===== src/rtl/rc4_defs_pkg.sv =====
// Phase codes and feeder state encodings shared by the RC4 key feeder and key_gene.
package rc4_defs;

    typedef enum logic [1:0] {
        INIT       = 2'b00,
        KEY_GENE   = 2'b01,
        EN_DE_CODE = 2'b10
    } ns_t;

    typedef enum logic [1:0] {
        IDLE = 2'b00,
        KSA  = 2'b01,
        WAIT = 2'b10,
        RUN  = 2'b11
    } state_t;

    // Index of the last of the 256 key bytes streamed during the schedule.
    localparam logic [8:0] LAST_IDX = 9'd255;

    function automatic ns_t ns_of(input state_t s);
        case (s)
            IDLE:      return INIT;
            KSA, WAIT: return KEY_GENE;
            RUN:       return EN_DE_CODE;
            default:   return INIT;
        endcase
    endfunction

endpackage


===== src/rtl/rc4_key_store.sv =====
// Key byte register file: one write port, one registered read port.
// Only the read register is reset; the stored bytes keep their contents.
module rc4_key_store #(
    parameter int DEPTH = 16,
    parameter int AW    = 4
) (
    input  logic          clk,
    input  logic          rst,
    input  logic          wr_en,
    input  logic [AW-1:0] wr_addr,
    input  logic [7:0]    wr_data,
    input  logic          rd_en,
    input  logic [AW-1:0] rd_addr,
    output logic [7:0]    rd_data
);

    logic [7:0] mem [DEPTH];

    always_ff @(posedge clk) begin
        if (wr_en) begin
            mem[wr_addr] <= wr_data;
        end
    end

    always_ff @(posedge clk or posedge rst) begin
        if (rst) begin
            rd_data <= 8'h00;
        end else if (rd_en) begin
            rd_data <= mem[rd_addr];
        end
    end

endmodule


===== src/rtl/rc4_key_feeder.sv =====
// Sequences the RC4 key schedule: streams key[i mod len] for 256 cycles, then waits for
// data_rready before releasing the core.
//
//   state | meaning
//   IDLE  | NS=INIT, key store writable, waiting for start
//   KSA   | NS=KEY_GENE, one key byte per cycle, idx 0..255
//   WAIT  | NS=KEY_GENE, last byte held, waiting for data_rready or timeout
//   RUN   | NS=EN_DE_CODE, ready high, start re-runs the schedule
module rc4_key_feeder
    import rc4_defs::*;
#(
    parameter int KEY_MAX     = 16,
    parameter int RDY_TIMEOUT = 1024
) (
    input  logic       clk,
    input  logic       rst,
    input  logic       key_wr,
    input  logic [7:0] key_byte,
    input  logic       key_clr,
    input  logic       start,
    input  logic       data_rready,
    output logic [1:0] NS,
    output logic [7:0] key_init,
    output logic       busy,
    output logic       ready,
    output logic       err
);

    localparam int KW = (KEY_MAX > 1) ? $clog2(KEY_MAX) : 1;
    localparam int LW = $clog2(KEY_MAX + 1);
    localparam int TW = $clog2(RDY_TIMEOUT + 1);

    state_t        state, state_next;
    ns_t           ns_q;
    logic [LW-1:0] key_len;
    logic [LW-1:0] ksa_len;
    logic [8:0]    idx;
    logic [KW-1:0] kidx;
    logic [KW-1:0] kidx_wrap;
    logic [KW-1:0] rd_addr;
    logic [TW-1:0] tmo;
    logic [TW-1:0] tmo_inc;
    logic          err_next;
    logic          load_ksa;
    logic          step_ksa;
    logic          wr_en;
    logic          rd_en;

    // Wrap counter instead of a modulo: kidx walks 0..ksa_len-1 and folds back to 0.
    assign kidx_wrap = (LW'(kidx) + LW'(1) == ksa_len) ? '0 : kidx + KW'(1);
    assign tmo_inc   = tmo + TW'(1);

    assign wr_en   = (state == IDLE) && key_wr && !key_clr && (key_len != LW'(KEY_MAX));
    assign rd_en   = load_ksa || step_ksa;
    assign rd_addr = load_ksa ? '0 : kidx_wrap;

    always_comb begin
        state_next = state;
        err_next   = 1'b0;
        load_ksa   = 1'b0;
        step_ksa   = 1'b0;
        case (state)
            IDLE: begin
                if (start) begin
                    if (key_len == '0) begin
                        err_next = 1'b1;
                    end else begin
                        load_ksa   = 1'b1;
                        state_next = KSA;
                    end
                end
            end
            KSA: begin
                if (idx == LAST_IDX) begin
                    state_next = WAIT;
                end else begin
                    step_ksa = 1'b1;
                end
            end
            WAIT: begin
                if (data_rready) begin
                    state_next = RUN;
                end else if (tmo_inc == TW'(RDY_TIMEOUT)) begin
                    err_next   = 1'b1;
                    state_next = IDLE;
                end
            end
            RUN: begin
                if (start) begin
                    load_ksa   = 1'b1;
                    state_next = KSA;
                end
            end
            default: state_next = IDLE;
        endcase
    end

    always_ff @(posedge clk or posedge rst) begin
        if (rst) begin
            state   <= IDLE;
            ns_q    <= INIT;
            busy    <= 1'b0;
            ready   <= 1'b0;
            err     <= 1'b0;
            key_len <= '0;
            ksa_len <= '0;
            idx     <= '0;
            kidx    <= '0;
            tmo     <= '0;
        end else begin
            state <= state_next;
            ns_q  <= ns_of(state_next);
            busy  <= (state_next == KSA) || (state_next == WAIT);
            ready <= (state_next == RUN);
            err   <= err_next;

            if ((state == IDLE) && key_clr) begin
                key_len <= '0;
            end else if (wr_en) begin
                key_len <= key_len + LW'(1);
            end

            // ksa_len snapshots the pre-write length so a same-cycle write waits for the next start.
            if (load_ksa) begin
                ksa_len <= key_len;
                idx     <= '0;
                kidx    <= '0;
            end else if (step_ksa) begin
                idx  <= idx + 9'd1;
                kidx <= kidx_wrap;
            end

            if ((state == WAIT) && (state_next == WAIT)) begin
                tmo <= tmo_inc;
            end else begin
                tmo <= '0;
            end
        end
    end

    assign NS = ns_q;

    rc4_key_store #(
        .DEPTH (KEY_MAX),
        .AW    (KW)
    ) u_key_store (
        .clk     (clk),
        .rst     (rst),
        .wr_en   (wr_en),
        .wr_addr (key_len[KW-1:0]),
        .wr_data (key_byte),
        .rd_en   (rd_en),
        .rd_addr (rd_addr),
        .rd_data (key_init)
    );

endmodule

===== config.mk =====
export PLATFORM = ihp-sg13g2
export DESIGN_NAME = rc4_key_feeder
export DESIGN_NICKNAME = d
export VERILOG_FILES = /design/src/rtl/rc4_defs_pkg.sv /design/src/rtl/rc4_key_store.sv /design/src/rtl/rc4_key_feeder.sv
export SDC_FILE = /design/constraint.sdc
export NUM_CORES = 1
export LEC_CHECK = 0
export ABC_CLOCK_PERIOD_IN_PS = 1600
export BUFFER_PORTS_ARGS = -buffer_cell sg13g2_buf_2
export CORE_MARGIN = 25
export CORE_UTILIZATION = 25
export DETAILED_ROUTE_END_ITERATION = 7
export HOLD_SLACK_MARGIN = 0.1
export MAX_ROUTING_LAYER = Metal4
export PLACE_DENSITY = 0.42
export SLEW_MARGIN = 40
export SYNTH_ARGS = -nofsm -noshare
export SYNTH_HDL_FRONTEND = slang
export SYNTH_SLANG_ARGS = --single-unit

===== constraint.sdc =====
create_clock -name clk -period 1.6 [get_ports clk]
set_clock_uncertainty 0.15 [all_clocks]
set_input_delay 0 -clock clk [delete_from_list [all_inputs] [get_ports clk]]
set_output_delay 0 -clock clk [all_outputs]
set_load 0.02 [all_outputs]

## Word-level counts from Yosys, hierarchy flattened

Memories as Yosys holds them, arrays and structs flattened. A register that Yosys moved wholly into a read port is not among the register bits.
Index checks and enable logic that the tools add are counted.

- Flip-flop bits (word level): 41
- RAM bits: 128
- Bits of input ports: 14
- Word-level logic and storage cells: 70
- Memories: 1

Memory list:

| memory | depth | width | rd ports | clocked after memory_dff | wr ports | RTL line | RTL |
|---|---|---|---|---|---|---|---|
| u_key_store.mem | 16 | 8 | 1 | 1 | 1 | rc4_key_store.sv:17 | `logic [7:0] mem [DEPTH];` |

- $add $sub $neg: 5
- Equal/unequal tests: 10
- Muxes and demuxes: 30
- Reduce and logical (&&, ||, !) cells: 14

Operators with widths:

| cell | count |
|---|---|
| 9-bit 2-to-1 mux | 2 |
| 4-bit 2-to-1 mux | 4 |
| 2-bit 2-to-1 mux | 6 |
| 11-bit by 1-bit adder with 11-bit output (second input constant) | 1 |
| 11-bit == test (second input constant) | 1 |
| 1-bit 2-to-1 mux | 11 |
| 11-bit 2-to-1 mux | 1 |
| 5-bit 2-to-1 mux | 2 |
| 9-bit by 1-bit adder with 9-bit output (second input constant) | 1 |
| 9-bit by 8-bit == test with 1-bit output (second input constant) | 1 |
| 2-bit == test (second input constant) | 4 |
| 2-bit one-hot mux with 4 select lines | 1 |
| 2-bit one-hot mux with 3 select lines | 1 |
| 4-bit by 1-bit adder with 5-bit output (second input constant) | 1 |
| 5-bit by 1-bit adder with 5-bit output (second input constant) | 1 |
| 5-bit == test | 1 |
| 1-bit logical AND | 5 |
| 5-bit zero test | 1 |
| 5-bit inequality test (second input constant) | 1 |
| 4-bit by 1-bit adder with 4-bit output (second input constant) | 1 |
| 2-bit by 1-bit == test with 1-bit output (second input constant) | 2 |
| 2-bit zero test | 2 |
| 1-bit one-hot mux with 2 select lines | 2 |
| 2-bit nonzero test | 2 |
| other kinds (3) | 4 |

## Depth between registers and ports, before layout

Gate-level depths: netlist (run 1).

- Depth after elaboration: 8
- Depth in mapped cells: 13

## By module

A second synthesis (run 1) with hierarchy kept.

- Cells, all modules: 645
- Area, all modules: 15540.2 um2

By module, submodules not included:

| module | instances | cells an instance | area each (um2) |
|---|---|---|---|
| rc4_key_store | 1 | 418 | 11731.9 |
| rc4_key_feeder | 1 | 227 | 3808.3 |

## Worst setup path after synthesis (run 1)

No wires, ideal clock.

- Path kind: register -> register
- From: reg kidx[1]
- To: reg u_key_store.rd_data[1], read port of u_key_store.mem
- Data arrival time: 1342 ps
- Setup slack: -11 ps
- Stages on the path, launching flop included: 13
- Path buffers: 4
- Path through: dfrbpq_1 buf_8 and2_1 buf_4 xnor2_1 a221oi_1 o21ai_1 buf_4 nor2_2 buf_4 nand4_1 a21o_1 a21o_1

- Cells in the longest elaborated chain, start to end: 4

Ends and longest elaborated chain:

| item | RTL line | RTL |
|---|---|---|
| from (decl) | rc4_key_feeder.sv:38 | `logic [KW-1:0] kidx;` |
| from (signal assigned) | rc4_key_feeder.sv:130 | `kidx <= kidx_wrap;` |
| 4-bit by 1-bit adder with 5-bit output | rc4_key_feeder.sv:50 | `assign kidx_wrap = (LW'(kidx) + LW'(1) == ksa_len) ? '0 : kidx + KW'(1);` |
| 5-bit == test | rc4_key_feeder.sv:50 |  |
| 4-bit 2-to-1 mux * | rc4_key_feeder.sv:50 |  |
| 4-bit 2-to-1 mux * | rc4_key_feeder.sv:55 | `assign rd_addr = load_ksa ? '0 : kidx_wrap;` |
| to (decl) | rc4_key_store.sv:14 | `output logic [7:0] rd_data` |

Mark *: on every way between the ends. The rest lies on a longest branch, timed or not.
A chain may end at the register's enable or synchronous reset.

## Worst setup path after layout (run 1)

Ends and elaborated chain as after synthesis.

==> flow_summary.json, run 1 <==
{
  "synthTopCellsByArea": "dfrbpq_1, mux2_1, nor2_1",
  "r2r_start": "kidx[1]$_DFFE_PP0P_",
  "synth-compound-area-share": 0.0627,
  "synth_flop_cell": "dfrbpq_1",
  "hold_viol_final": 0,
  "synth_cells": 759,
  "cts_tree": "built",
  "syn_area_per_cell_sq_um": 20.5,
  "finalPower_mw": 14.6,
  "numCtsBuffers": 49,
  "drv_cap": 0,
  "synth.cell_area_sq_um": 15600,
  "gr-total-overflow": 0,
  "rows": 65,
  "synth_comb_area_leader": "multiplexers",
  "critical-path-top-delay-family": "compound AO/OA/AOI/OAI gates",
  "cpMaxStageDelayCell": "dfrbpq_2",
  "slew_headroom": 0.867,
  "die_x_microns": 300,
  "synth_xor_area_frac": 0.0233,
  "slowest_delay_ps": 210,
  "crit_fanout": 6,
  "violations": "max-fanout violations, negative setup slack",
  "power_density_nw_per_um2": 733,
  "yosysSeqAreaShare": 0.550,
  "core_area_sq_um": 61200,
  "gp_congestion": 0.582,
  "vias": 6129,
  "synth_top_area_share": 0.550,
  "routed_wl_mm": 33.2,
  "crit_path_frequent_cell": "a21o_1",
  "postRouteAntennaNets": 0,
  "clock_latency_ps": 380,
  "synth_commonest_cells": "dfrbpq_1, mux2_1, nor2_1",
  "internal_power_mw": 11.1,
  "clk_root_buffer_cell": "buf_8",
  "io_pins": 27,
  "worst_pin_slew_ps": 334,
  "cts_buffer_depth": 3,
  "ys_types": 33,
  "grt_max_degree": 17,
  "yosysWarnings": 1,
  "syn_to_final_growth_pct": 27.6,
  "fillers": 3992,
  "hold_path.class": "reg2reg",
  "clock_sinks": 175,
  "die_area_sq_um": 89800,
  "drc": 0,
  "grt_pass1_wl_mm": 49.9,
  "synth.mux.area_fraction": 0.194,
  "p_comb_frac": 0.253,
  "crit_path_start": "kidx[1]$_DFFE_PP0P_",
  "start_util": 0.255,
  "tap_cells": 0,
  "grtUsageTotal": 0.0688,
  "fin_crit_ps": 1720,
  "critPathKind": "reg2reg",
  "yosysMostFrequentCell": "dfrbpq_1",
  "synth-simple-area-share": 0.123,
  "start_kind": "register",
  "wl_per_cell_microns": 30.1,
  "setup_viol": 8,
  "crit_chain": "buf_8 > a21o_1 > o21ai_1 > a221oi_1 > o21ai_1 > buf_2 > buf_2 > nor2_2 > buf_8 > nand4_1 > a21o_1 > a21o_1",
  "detail_route.iter0.violations": 242,
  "cts_htree_levels": 5,
  "yosys_register_bits": 175,
  "cp.arrival_ps": 1830,
  "layout_worst_path_cycle_share": 1.07,
  "grt_pass1_vias": 6776,
  "firstDrtPassIters": 4,
  "whs_ps": 123,
  "status": "finished with violations",
  "end_kind": "register",
  "fin_util": 0.325,
  "required_ps": 1710,
  "switching_power_mw": 3.51,
  "rsz0062_at_grt": "yes",
  "cp_num_buf_inv": 4,
  "drive_gt1_frac": 0.151,
  "drv_fanout": 1,
  "antenna_cells": 0,
  "min_from": "idx[8]$_DFFE_PP0P_",
  "yosys.area.top_type": "dfrbpq_1",
  "timing.fmax_mhz": 582,
  "clkTransAtPathRegs_ps": 30,
  "setup_ws_ps": -119,
  "die_h_microns": 300,
  "viasPerCell": 5.56,
  "ir_worst_vdd_uv": 8370,
  "slew_violations": 0,
  "grt_antenna_before_repair": 0,
  "io_buffer_count": 26,
  "clockPowerShare": 0.307,
  "nets": 1103,
  "power_frac_seq": 0.440,
  "hpwl_mm": 25.0,
  "leakagePower_nw": 2700,
  "seqCellArea_sq_um": 8580,
  "switching_share": 0.240,
  "multi_input_comb_area_sq_um": 6340
}
-- sequential cells by signal (all words and copies together), names as in the netlist --
register / flops
u_key_store.mem: 128
tmo: 11
idx: 9
u_key_store.rd_data: 8
key_len: 5
ksa_len: 5
kidx: 4
NS: 2
state: 2
err: 1
-- metrics by stage --
stage	cells	TNS, ps	instance area (sq um)	setup slack, ps
after floorplan	886	0	16500	2.09
after global placement	1000	-1540	17600	-189
after detailed placement	1000	-1670	17600	-181
after CTS	1096	-756	19800	-105
after global routing	1102	-1820	19900	-231
final	1102	-775	19900	-119
-- routing by layer --
layer	part of all wire	GRT usage	routed length [microns]
Metal2	0.52	0.114	17300
Metal4	0.0058	0	192
Metal3	0.47	0.0871	15700
Metal5	0	-	0
-- power by group through the flow --
stage / combinational [mW] / sequential [mW] / clock [mW]
2_1_floorplan: 2.10 / 6.47 / 0
3_3_place_gp: 3.48 / 6.46 / 0
6_report: 3.68 / 6.42 / 4.48
5_1_grt: 4.05 / 6.44 / 4.76
3_5_place_dp: 3.46 / 6.46 / 0
4_1_cts: 3.64 / 6.42 / 4.55
-- cells in the final DEF (no fill, tap or decap), types with 2 or more instances in the layout --
master         count
dlygate4sd3_1     24
buf_8             55
nor2_2             8
or2_1              3
nor3_1            16
buf_2             49
a22oi_1           11
nor2_1            54
nand3b_1           4
buf_16            16
nor4_2             3
or3_1              9
and2_1            12
nand2_1           40
dfrbpq_1         170
nand4_1           10
a21oi_1           13
buf_4             13
and4_1             2
nor2b_1            8
and3_2             3
nand2_2            4
o21ai_1           32
nand3_1           21
a221oi_1          12
buf_1            115
dfrbpq_2           5
a21o_1            14
nand2b_1          15
mux2_1           167
tiehi            128
inv_1             29
xor2_1            11
xnor2_1           14
a21oi_2            7
-- worst register-to-register path, stage delays in order (launching register included) --
cell,delay (ps)
dfrbpq_2,210
buf_8,80
a21o_1,100
o21ai_1,70
a221oi_1,170
o21ai_1,90
buf_2,110
buf_2,90
nor2_2,80
buf_8,100
nand4_1,120
a21o_1,130
a21o_1,110
-- timing repair --
item,in CTS,in global routing
hold endpoints to repair,173,0
endpoints found under the setup margin,32,82
setup buffers,10,7
hold buffers,24,0
pin swaps,14,17
resized for setup,16,21
-- path summary, 6_finish.rpt --
check                           cells past startpoint  slack [ps]                                  to
worst min register to register                      1         120                  idx[8]$_DFFE_PP0P_
worst max register to register                     12        -120  u_key_store.rd_data[1]$_DFFE_PP0P_
max in group asynchronous                           5         660                    tmo[4]$_DFF_PP0_
worst min-delay path                                1         120                  idx[8]$_DFFE_PP0P_
worst max-delay path                               12        -120  u_key_store.rd_data[1]$_DFFE_PP0P_
min in group asynchronous                           3         270                    tmo[9]$_DFF_PP0_
-- final cells by class --
type	instances	share of cell area
flip-flops and latches	175	0.431
multi-input cells	498	0.319
repair buffers	223	0.120
clock buffers	49	0.0756
tie cells	128	0.0467
clock inverters	15	0.00410
inverters	14	0.00383
-- cell families after synthesis --
| family | after synthesis |
|---|---|
| flip-flops | 175 |
| buffers and inverters | 85 |
| AO/OA/AOI/OAI | 90 |
| multiplexers | 167 |
| XOR/XNOR | 25 |
| other | 1 |
| AND/OR/NAND/NOR | 216 |
Power figures use the tool's default switching activity.
==> inputs of run 2 (changes only) <==
--- a/config.mk
+++ b/config.mk
@@ -8,11 +8,11 @@
 export ABC_CLOCK_PERIOD_IN_PS = 1600
 export BUFFER_PORTS_ARGS = -buffer_cell sg13g2_buf_2
 export CORE_MARGIN = 25
-export CORE_UTILIZATION = 25
+export CORE_UTILIZATION = 50
 export DETAILED_ROUTE_END_ITERATION = 7
 export HOLD_SLACK_MARGIN = 0.1
 export MAX_ROUTING_LAYER = Metal4
-export PLACE_DENSITY = 0.42
+export PLACE_DENSITY = 0.73
 export SLEW_MARGIN = 40
 export SYNTH_ARGS = -nofsm -noshare
 export SYNTH_HDL_FRONTEND = slang
==> run 2 against run 1 <==
Compared with the run above:
- the run still ends with max-fanout violations, negative setup slack unresolved
- combinational power fell by 6.8%
- wire length fell by 13%
- total power fell by 2.0%
- critical path depth did not move
- die area fell by 43%
- final cell count did not move
- sequential share of layout area rose by 0.38 points
- hold slack got worse by 1.8 ps
- critical endpoint is now u_key_store.rd_data[4]$_DFFE_PP0P_
- largest cell class unchanged
==> flow_summary.json, run 2 (synthesis gave the netlist of run 1 again) <==
{
  "hold_path.class": "in2reg",
  "worst_pin_slew_ps": 302,
  "vias": 6384,
  "reg_top3": "u_key_store.mem: 128 flops, tmo: 11 flops, idx: 9 flops",
  "placed_cell_area_sq_um": 17300,
  "syn_to_final_growth_pct": 26.5,
  "drv_cap": 0,
  "clock_latency_ps": 370,
  "fin_crit_ps": 1750,
  "final_cell_mix": "dfrbpq_1, mux2_1, buf_1",
  "gp_congestion": 0.629,
  "largest_reg_flops": 128,
  "end_kind": "register",
  "leakagePower_nw": 820,
  "finalPower_mw": 14.3,
  "setup_ws_ps": -154,
  "final_cell_area_sq_um": 19700,
  "grtUsageTotal": 0.105,
  "critPathKind": "reg2reg",
  "final_common_cell": "dfrbpq_1",
  "layout_worst_path_cycle_share": 1.10,
  "clock_sinks": 175,
  "cts_htree_levels": 5,
  "wl_per_cell_microns": 26.2,
  "die_h_microns": 227,
  "clkTransAtPathRegs_ps": 30,
  "numCtsBuffers": 49,
  "required_ps": 1680,
  "power_density_nw_per_um2": 725,
  "rsz0062_at_grt": "yes",
  "grt_max_degree": 17,
  "io_buffer_count": 26,
  "detail_route.iter0.violations": 389,
  "postRouteAntennaNets": 0,
  "drive_gt1_frac": 0.139,
  "die_x_microns": 227,
  "grt_pass1_vias": 6669,
  "crit_fanout": 7,
  "internal_power_mw": 10.9,
  "start_util": 0.510,
  "status": "finished with violations",
  "cts_tree": "built",
  "die_area_sq_um": 51300,
  "io_pins": 27,
  "gr-total-overflow": 0,
  "cts_buffer_depth": 3,
  "regMostFlops": "u_key_store.mem",
  "p_comb_frac": 0.240,
  "core_area_sq_um": 30500,
  "tap_cells": 0,
  "reg2reg_slack_ps": -150,
  "drc": 0,
  "clk_root_buffer_cell": "buf_8",
  "nets": 1103,
  "clockPowerShare": 0.311,
  "routed_wl_mm": 28.9,
  "switching_share": 0.236,
  "antenna_cells": 0,
  "cp.arrival_ps": 1830,
  "start_kind": "register",
  "switching_power_mw": 3.37,
  "slew_headroom": 0.880,
  "grt_antenna_before_repair": 0,
  "timing.fmax_mhz": 570,
  "rows": 46,
  "setup_viol": 9,
  "drv_fanout": 1,
  "fin_util": 0.645,
  "power_frac_seq": 0.449,
  "grt_pass1_wl_mm": 45.1,
  "violations": "max-fanout violations, negative setup slack",
  "viasPerCell": 5.79,
  "hpwl_mm": 20.9,
  "firstDrtPassIters": 4,
  "slew_violations": 0,
  "ir_worst_vdd_uv": 16200,
  "hold_viol_final": 0
}
run 2: cell count changes in the layout (fill, tap and decap cells not counted), sizes merged:
cell         change
buf              -2
dlygate4sd3      +2
run 2: layout make-up:
class                   count  area (sq um)
repair buffers            223          2190
clock buffers              49          1500
tie cells                 128           929
inverters                  14          76.2
flip-flops and latches    175          8580
multi-input cells         498          6350
fillers                  1436         10800
clock inverters            15          81.6
run 2: routing by layer:
metal | wire [microns] | part of all wire | global-route usage
Metal2 | 15000 | 0.52 | 0.186
Metal3 | 12600 | 0.44 | 0.121
Metal4 | 1300 | 0.045 | 0.00333
Metal5 | 0 | 0 | -
run 2: power by group through the flow:
stage	combinational [mW]	sequential, mW	clock (mW)
after floorplan	2.10	6.47	0
after global placement	3.02	6.46	0
after detailed placement	3.05	6.46	0
after CTS	3.32	6.42	4.48
after global routing	3.73	6.44	4.70
final	3.43	6.42	4.44
run 2: path summary, 6_finish.rpt:
path,start,end,cells after the start
max in group asynchronous,rst,idx[5]$_DFFE_PP0P_,5
min in group asynchronous,rst,tmo[1]$_DFF_PP0_,3
worst min-delay path,data_rready,tmo[9]$_DFF_PP0_,4
worst max register to register,kidx[0]$_DFFE_PP0P_,u_key_store.rd_data[4]$_DFFE_PP0P_,12
worst max-delay path,kidx[0]$_DFFE_PP0P_,u_key_store.rd_data[4]$_DFFE_PP0P_,12
worst min register to register,idx[8]$_DFFE_PP0P_,idx[8]$_DFFE_PP0P_,1
run 2: what timing repair did:
item,CTS,global route
setup buffers,11,21
cloned,0,0
resized for setup,17,22
hold endpoints to repair,182,0
hold buffers,26,0
setup endpoints to repair,11,74
pin swaps,16,28
run 2: through the flow:
stage | setup TNS, ps | cells | hold WS [ps] | setup slack [ps]
2_1_floorplan | 0 | 886 | -34.8 | 2.09
3_3_place_gp | -647 | 980 | 54.0 | -94.9
3_5_place_dp | -1030 | 980 | 56.4 | -173
4_1_cts | -692 | 1081 | 103 | -107
5_1_grt | -2510 | 1102 | 109 | -261
6_report | -895 | 1102 | 121 | -154
run 2: worst max-delay path, stage by stage (launching register included):
cell and delay, ps:
dfrbpq_2 200, buf_2 90, a21o_1 100, o21ai_1 60, a221oi_1 160, o21ai_1 130
buf_8 110, buf_1 70, o21ai_1 120, buf_4 140, a21oi_1 60, nand2b_1 80
nand4_1 140
==> inputs of run 3 (changes only) <==
--- a/config.mk
+++ b/config.mk
@@ -8,11 +8,11 @@
 export ABC_CLOCK_PERIOD_IN_PS = 1600
 export BUFFER_PORTS_ARGS = -buffer_cell sg13g2_buf_2
 export CORE_MARGIN = 25
-export CORE_UTILIZATION = 50
+export CORE_UTILIZATION = 55
 export DETAILED_ROUTE_END_ITERATION = 7
 export HOLD_SLACK_MARGIN = 0.1
 export MAX_ROUTING_LAYER = Metal4
-export PLACE_DENSITY = 0.73
+export PLACE_DENSITY = 0.79
 export SLEW_MARGIN = 40
 export SYNTH_ARGS = -nofsm -noshare
 export SYNTH_HDL_FRONTEND = slang
==> run 3 against run 2 <==
Compared with the run above:
- final area decreased by 1.0%
- clock-buffer cell count is the same
- flip-flop and latch count unchanged
- sequential power about the same
- final cell count down 1.9%
- the run still ends with max-fanout violations, negative setup slack unresolved
==> flow_summary.json, run 3 (synthesis gave the netlist of run 1 again) <==
{
  "status": "finished with violations",
  "violations": "max-fanout violations, negative setup slack",
  "reg_top3": "u_key_store.mem: 128 flops, tmo: 11 flops, idx: 9 flops",
  "vias": 6355,
  "grt_pass1_wl_mm": 45.3,
  "critPathKind": "reg2reg",
  "layout_worst_path_cycle_share": 1.10,
  "wl_per_cell_microns": 27.1,
  "ir_worst_vdd_uv": 12900,
  "drv_cap": 0,
  "slew_headroom": 0.880,
  "setup_viol": 9,
  "r2r_start": "kidx[1]$_DFFE_PP0P_",
  "start_util": 0.560,
  "hold_depth": 3,
  "ff2ff_path_depth": 12,
  "drv_fanout": 1,
  "nets": 1082,
  "final_cell_mix": "dfrbpq_1, mux2_1, tiehi",
  "clkTransAtPathRegs_ps": 30,
  "io_pins": 27,
  "grtUsageTotal": 0.113,
  "numCtsBuffers": 49,
  "min_to": "u_key_store.mem[0][2]$_DFFE_PP_",
  "antenna_cells": 0,
  "io_buffer_count": 26,
  "clk_root_buffer_cell": "buf_8",
  "reg2reg_to": "u_key_store.rd_data[2]$_DFFE_PP0P_",
  "placed_cell_area_sq_um": 17300,
  "final_cell_area_sq_um": 19500,
  "leakagePower_nw": 668,
  "firstDrtPassIters": 4,
  "detail_route.iter0.violations": 332,
  "clock_sinks": 175,
  "die_area_sq_um": 47700,
  "largest_reg_flops": 128,
  "regMostFlops": "u_key_store.mem",
  "routed_wl_mm": 29.3,
  "rsz0062_at_grt": "yes",
  "die_h_microns": 218,
  "whs_ps": 121,
  "tap_cells": 0,
  "power_density_nw_per_um2": 735,
  "drc": 0,
  "rows": 44,
  "min_from": "key_byte[2]",
  "hold_path.class": "in2reg",
  "required_ps": 1700,
  "timing.fmax_mhz": 570,
  "cts_buffer_depth": 3,
  "use_metal4": 0.00524,
  "metal2_usage": 0.205,
  "gr-total-overflow": 0,
  "post-place-ws_ps": -171,
  "gp_congestion": 0.598,
  "hpwl_mm": 21.1,
  "viasPerCell": 5.88,
  "postRouteAntennaNets": 0,
  "die_x_microns": 218,
  "worst_pin_slew_ps": 301,
  "numPlacedInstances": 974,
  "syn_to_final_growth_pct": 25.2,
  "slew_violations": 0,
  "start_kind": "register",
  "cts_htree_levels": 5,
  "layoutNonFillerInstCount": 1081,
  "grt_pass1_vias": 6680,
  "core_area_sq_um": 27900,
  "fin_crit_ps": 1760,
  "setup_ws_ps": -156,
  "finalPower_mw": 14.3,
  "cts_tree": "built",
  "hold_viol_final": 0,
  "busiest_layer": "Metal2",
  "final_common_cell": "dfrbpq_1",
  "grt_max_degree": 17,
  "grt.metal3_usage": 0.126,
  "cp.arrival_ps": 1860,
  "grt_antenna_before_repair": 0,
  "clock_latency_ps": 370,
  "reg2reg_slack_ps": -160,
  "drive_gt1_frac": 0.143,
  "end_kind": "register",
  "crit_fanout": 5
}
run 3: timing repair:
action | CTS | global route
resized for setup | 15 | 20
pin swaps | 17 | 22
setup buffers | 12 | 14
endpoints found under the hold margin | 181 | 0
setup endpoints to repair | 17 | 112
hold buffers | 19 | 0
gates cloned | 0 | 0
run 3: final cells by class:
class / count / area [sq um]
timing repair buffer: 202 / 2000
tie: 128 / 929
inverter: 14 / 78.0
fill: 1199 / 8350
clock buffer: 49 / 1500
sequential: 175 / 8580
multi-input combinational: 498 / 6330
clock inverter: 15 / 81.6
run 3: how the worst max path moves through the flow:
stage | startpoint | endpoint | slack, ps | cells past startpoint
CTS | kidx[1]$_DFFE_PP0P_ | u_key_store.rd_data[1]$_DFFE_PP0P_ | -70 | 11
finish | kidx[1]$_DFFE_PP0P_ | u_key_store.rd_data[2]$_DFFE_PP0P_ | -160 | 12
global route | kidx[0]$_DFFE_PP0P_ | u_key_store.rd_data[2]$_DFFE_PP0P_ | -260 | 12
global placement | kidx[0]$_DFFE_PP0P_ | u_key_store.rd_data[0]$_DFFE_PP0P_ | -100 | 8
floorplan | kidx[0]$_DFFE_PP0P_ | u_key_store.rd_data[1]$_DFFE_PP0P_ | 2 | 12
detailed placement | kidx[0]$_DFFE_PP0P_ | u_key_store.rd_data[0]$_DFFE_PP0P_ | -170 | 8
run 3: per-stage QoR:
stage,TNS [ps],utilization
6_report,-1110,0.700
4_1_cts,-442,0.693
3_3_place_gp,-456,0.619
2_1_floorplan,0,-
3_5_place_dp,-1080,0.619
5_1_grt,-2420,0.700
run 3: critical path, cell delays in order, from the launching register on:
cell and delay (ps):
dfrbpq_2 200, nand3_1 110, buf_1 100, o21ai_1 130
a221oi_1 110, o21ai_1 160, buf_2 150, o21ai_1 100
buf_2 110, buf_2 100, a21oi_1 90, nand2b_1 80
nand4_1 40
run 3: power by group:
part           switching, mW  total [mW]  internal (mW)
logic                   1.84        3.51           1.66
clock network           1.42        4.41           2.99
registers              0.121        6.42           6.30
run 3: metal layers:
metal / vias up / wire length (microns)
Metal1: 3282 / -
Metal2: 2873 / 15500
Metal3: 200 / 12300
Metal4: 0 / 1450
Metal5: - / 0
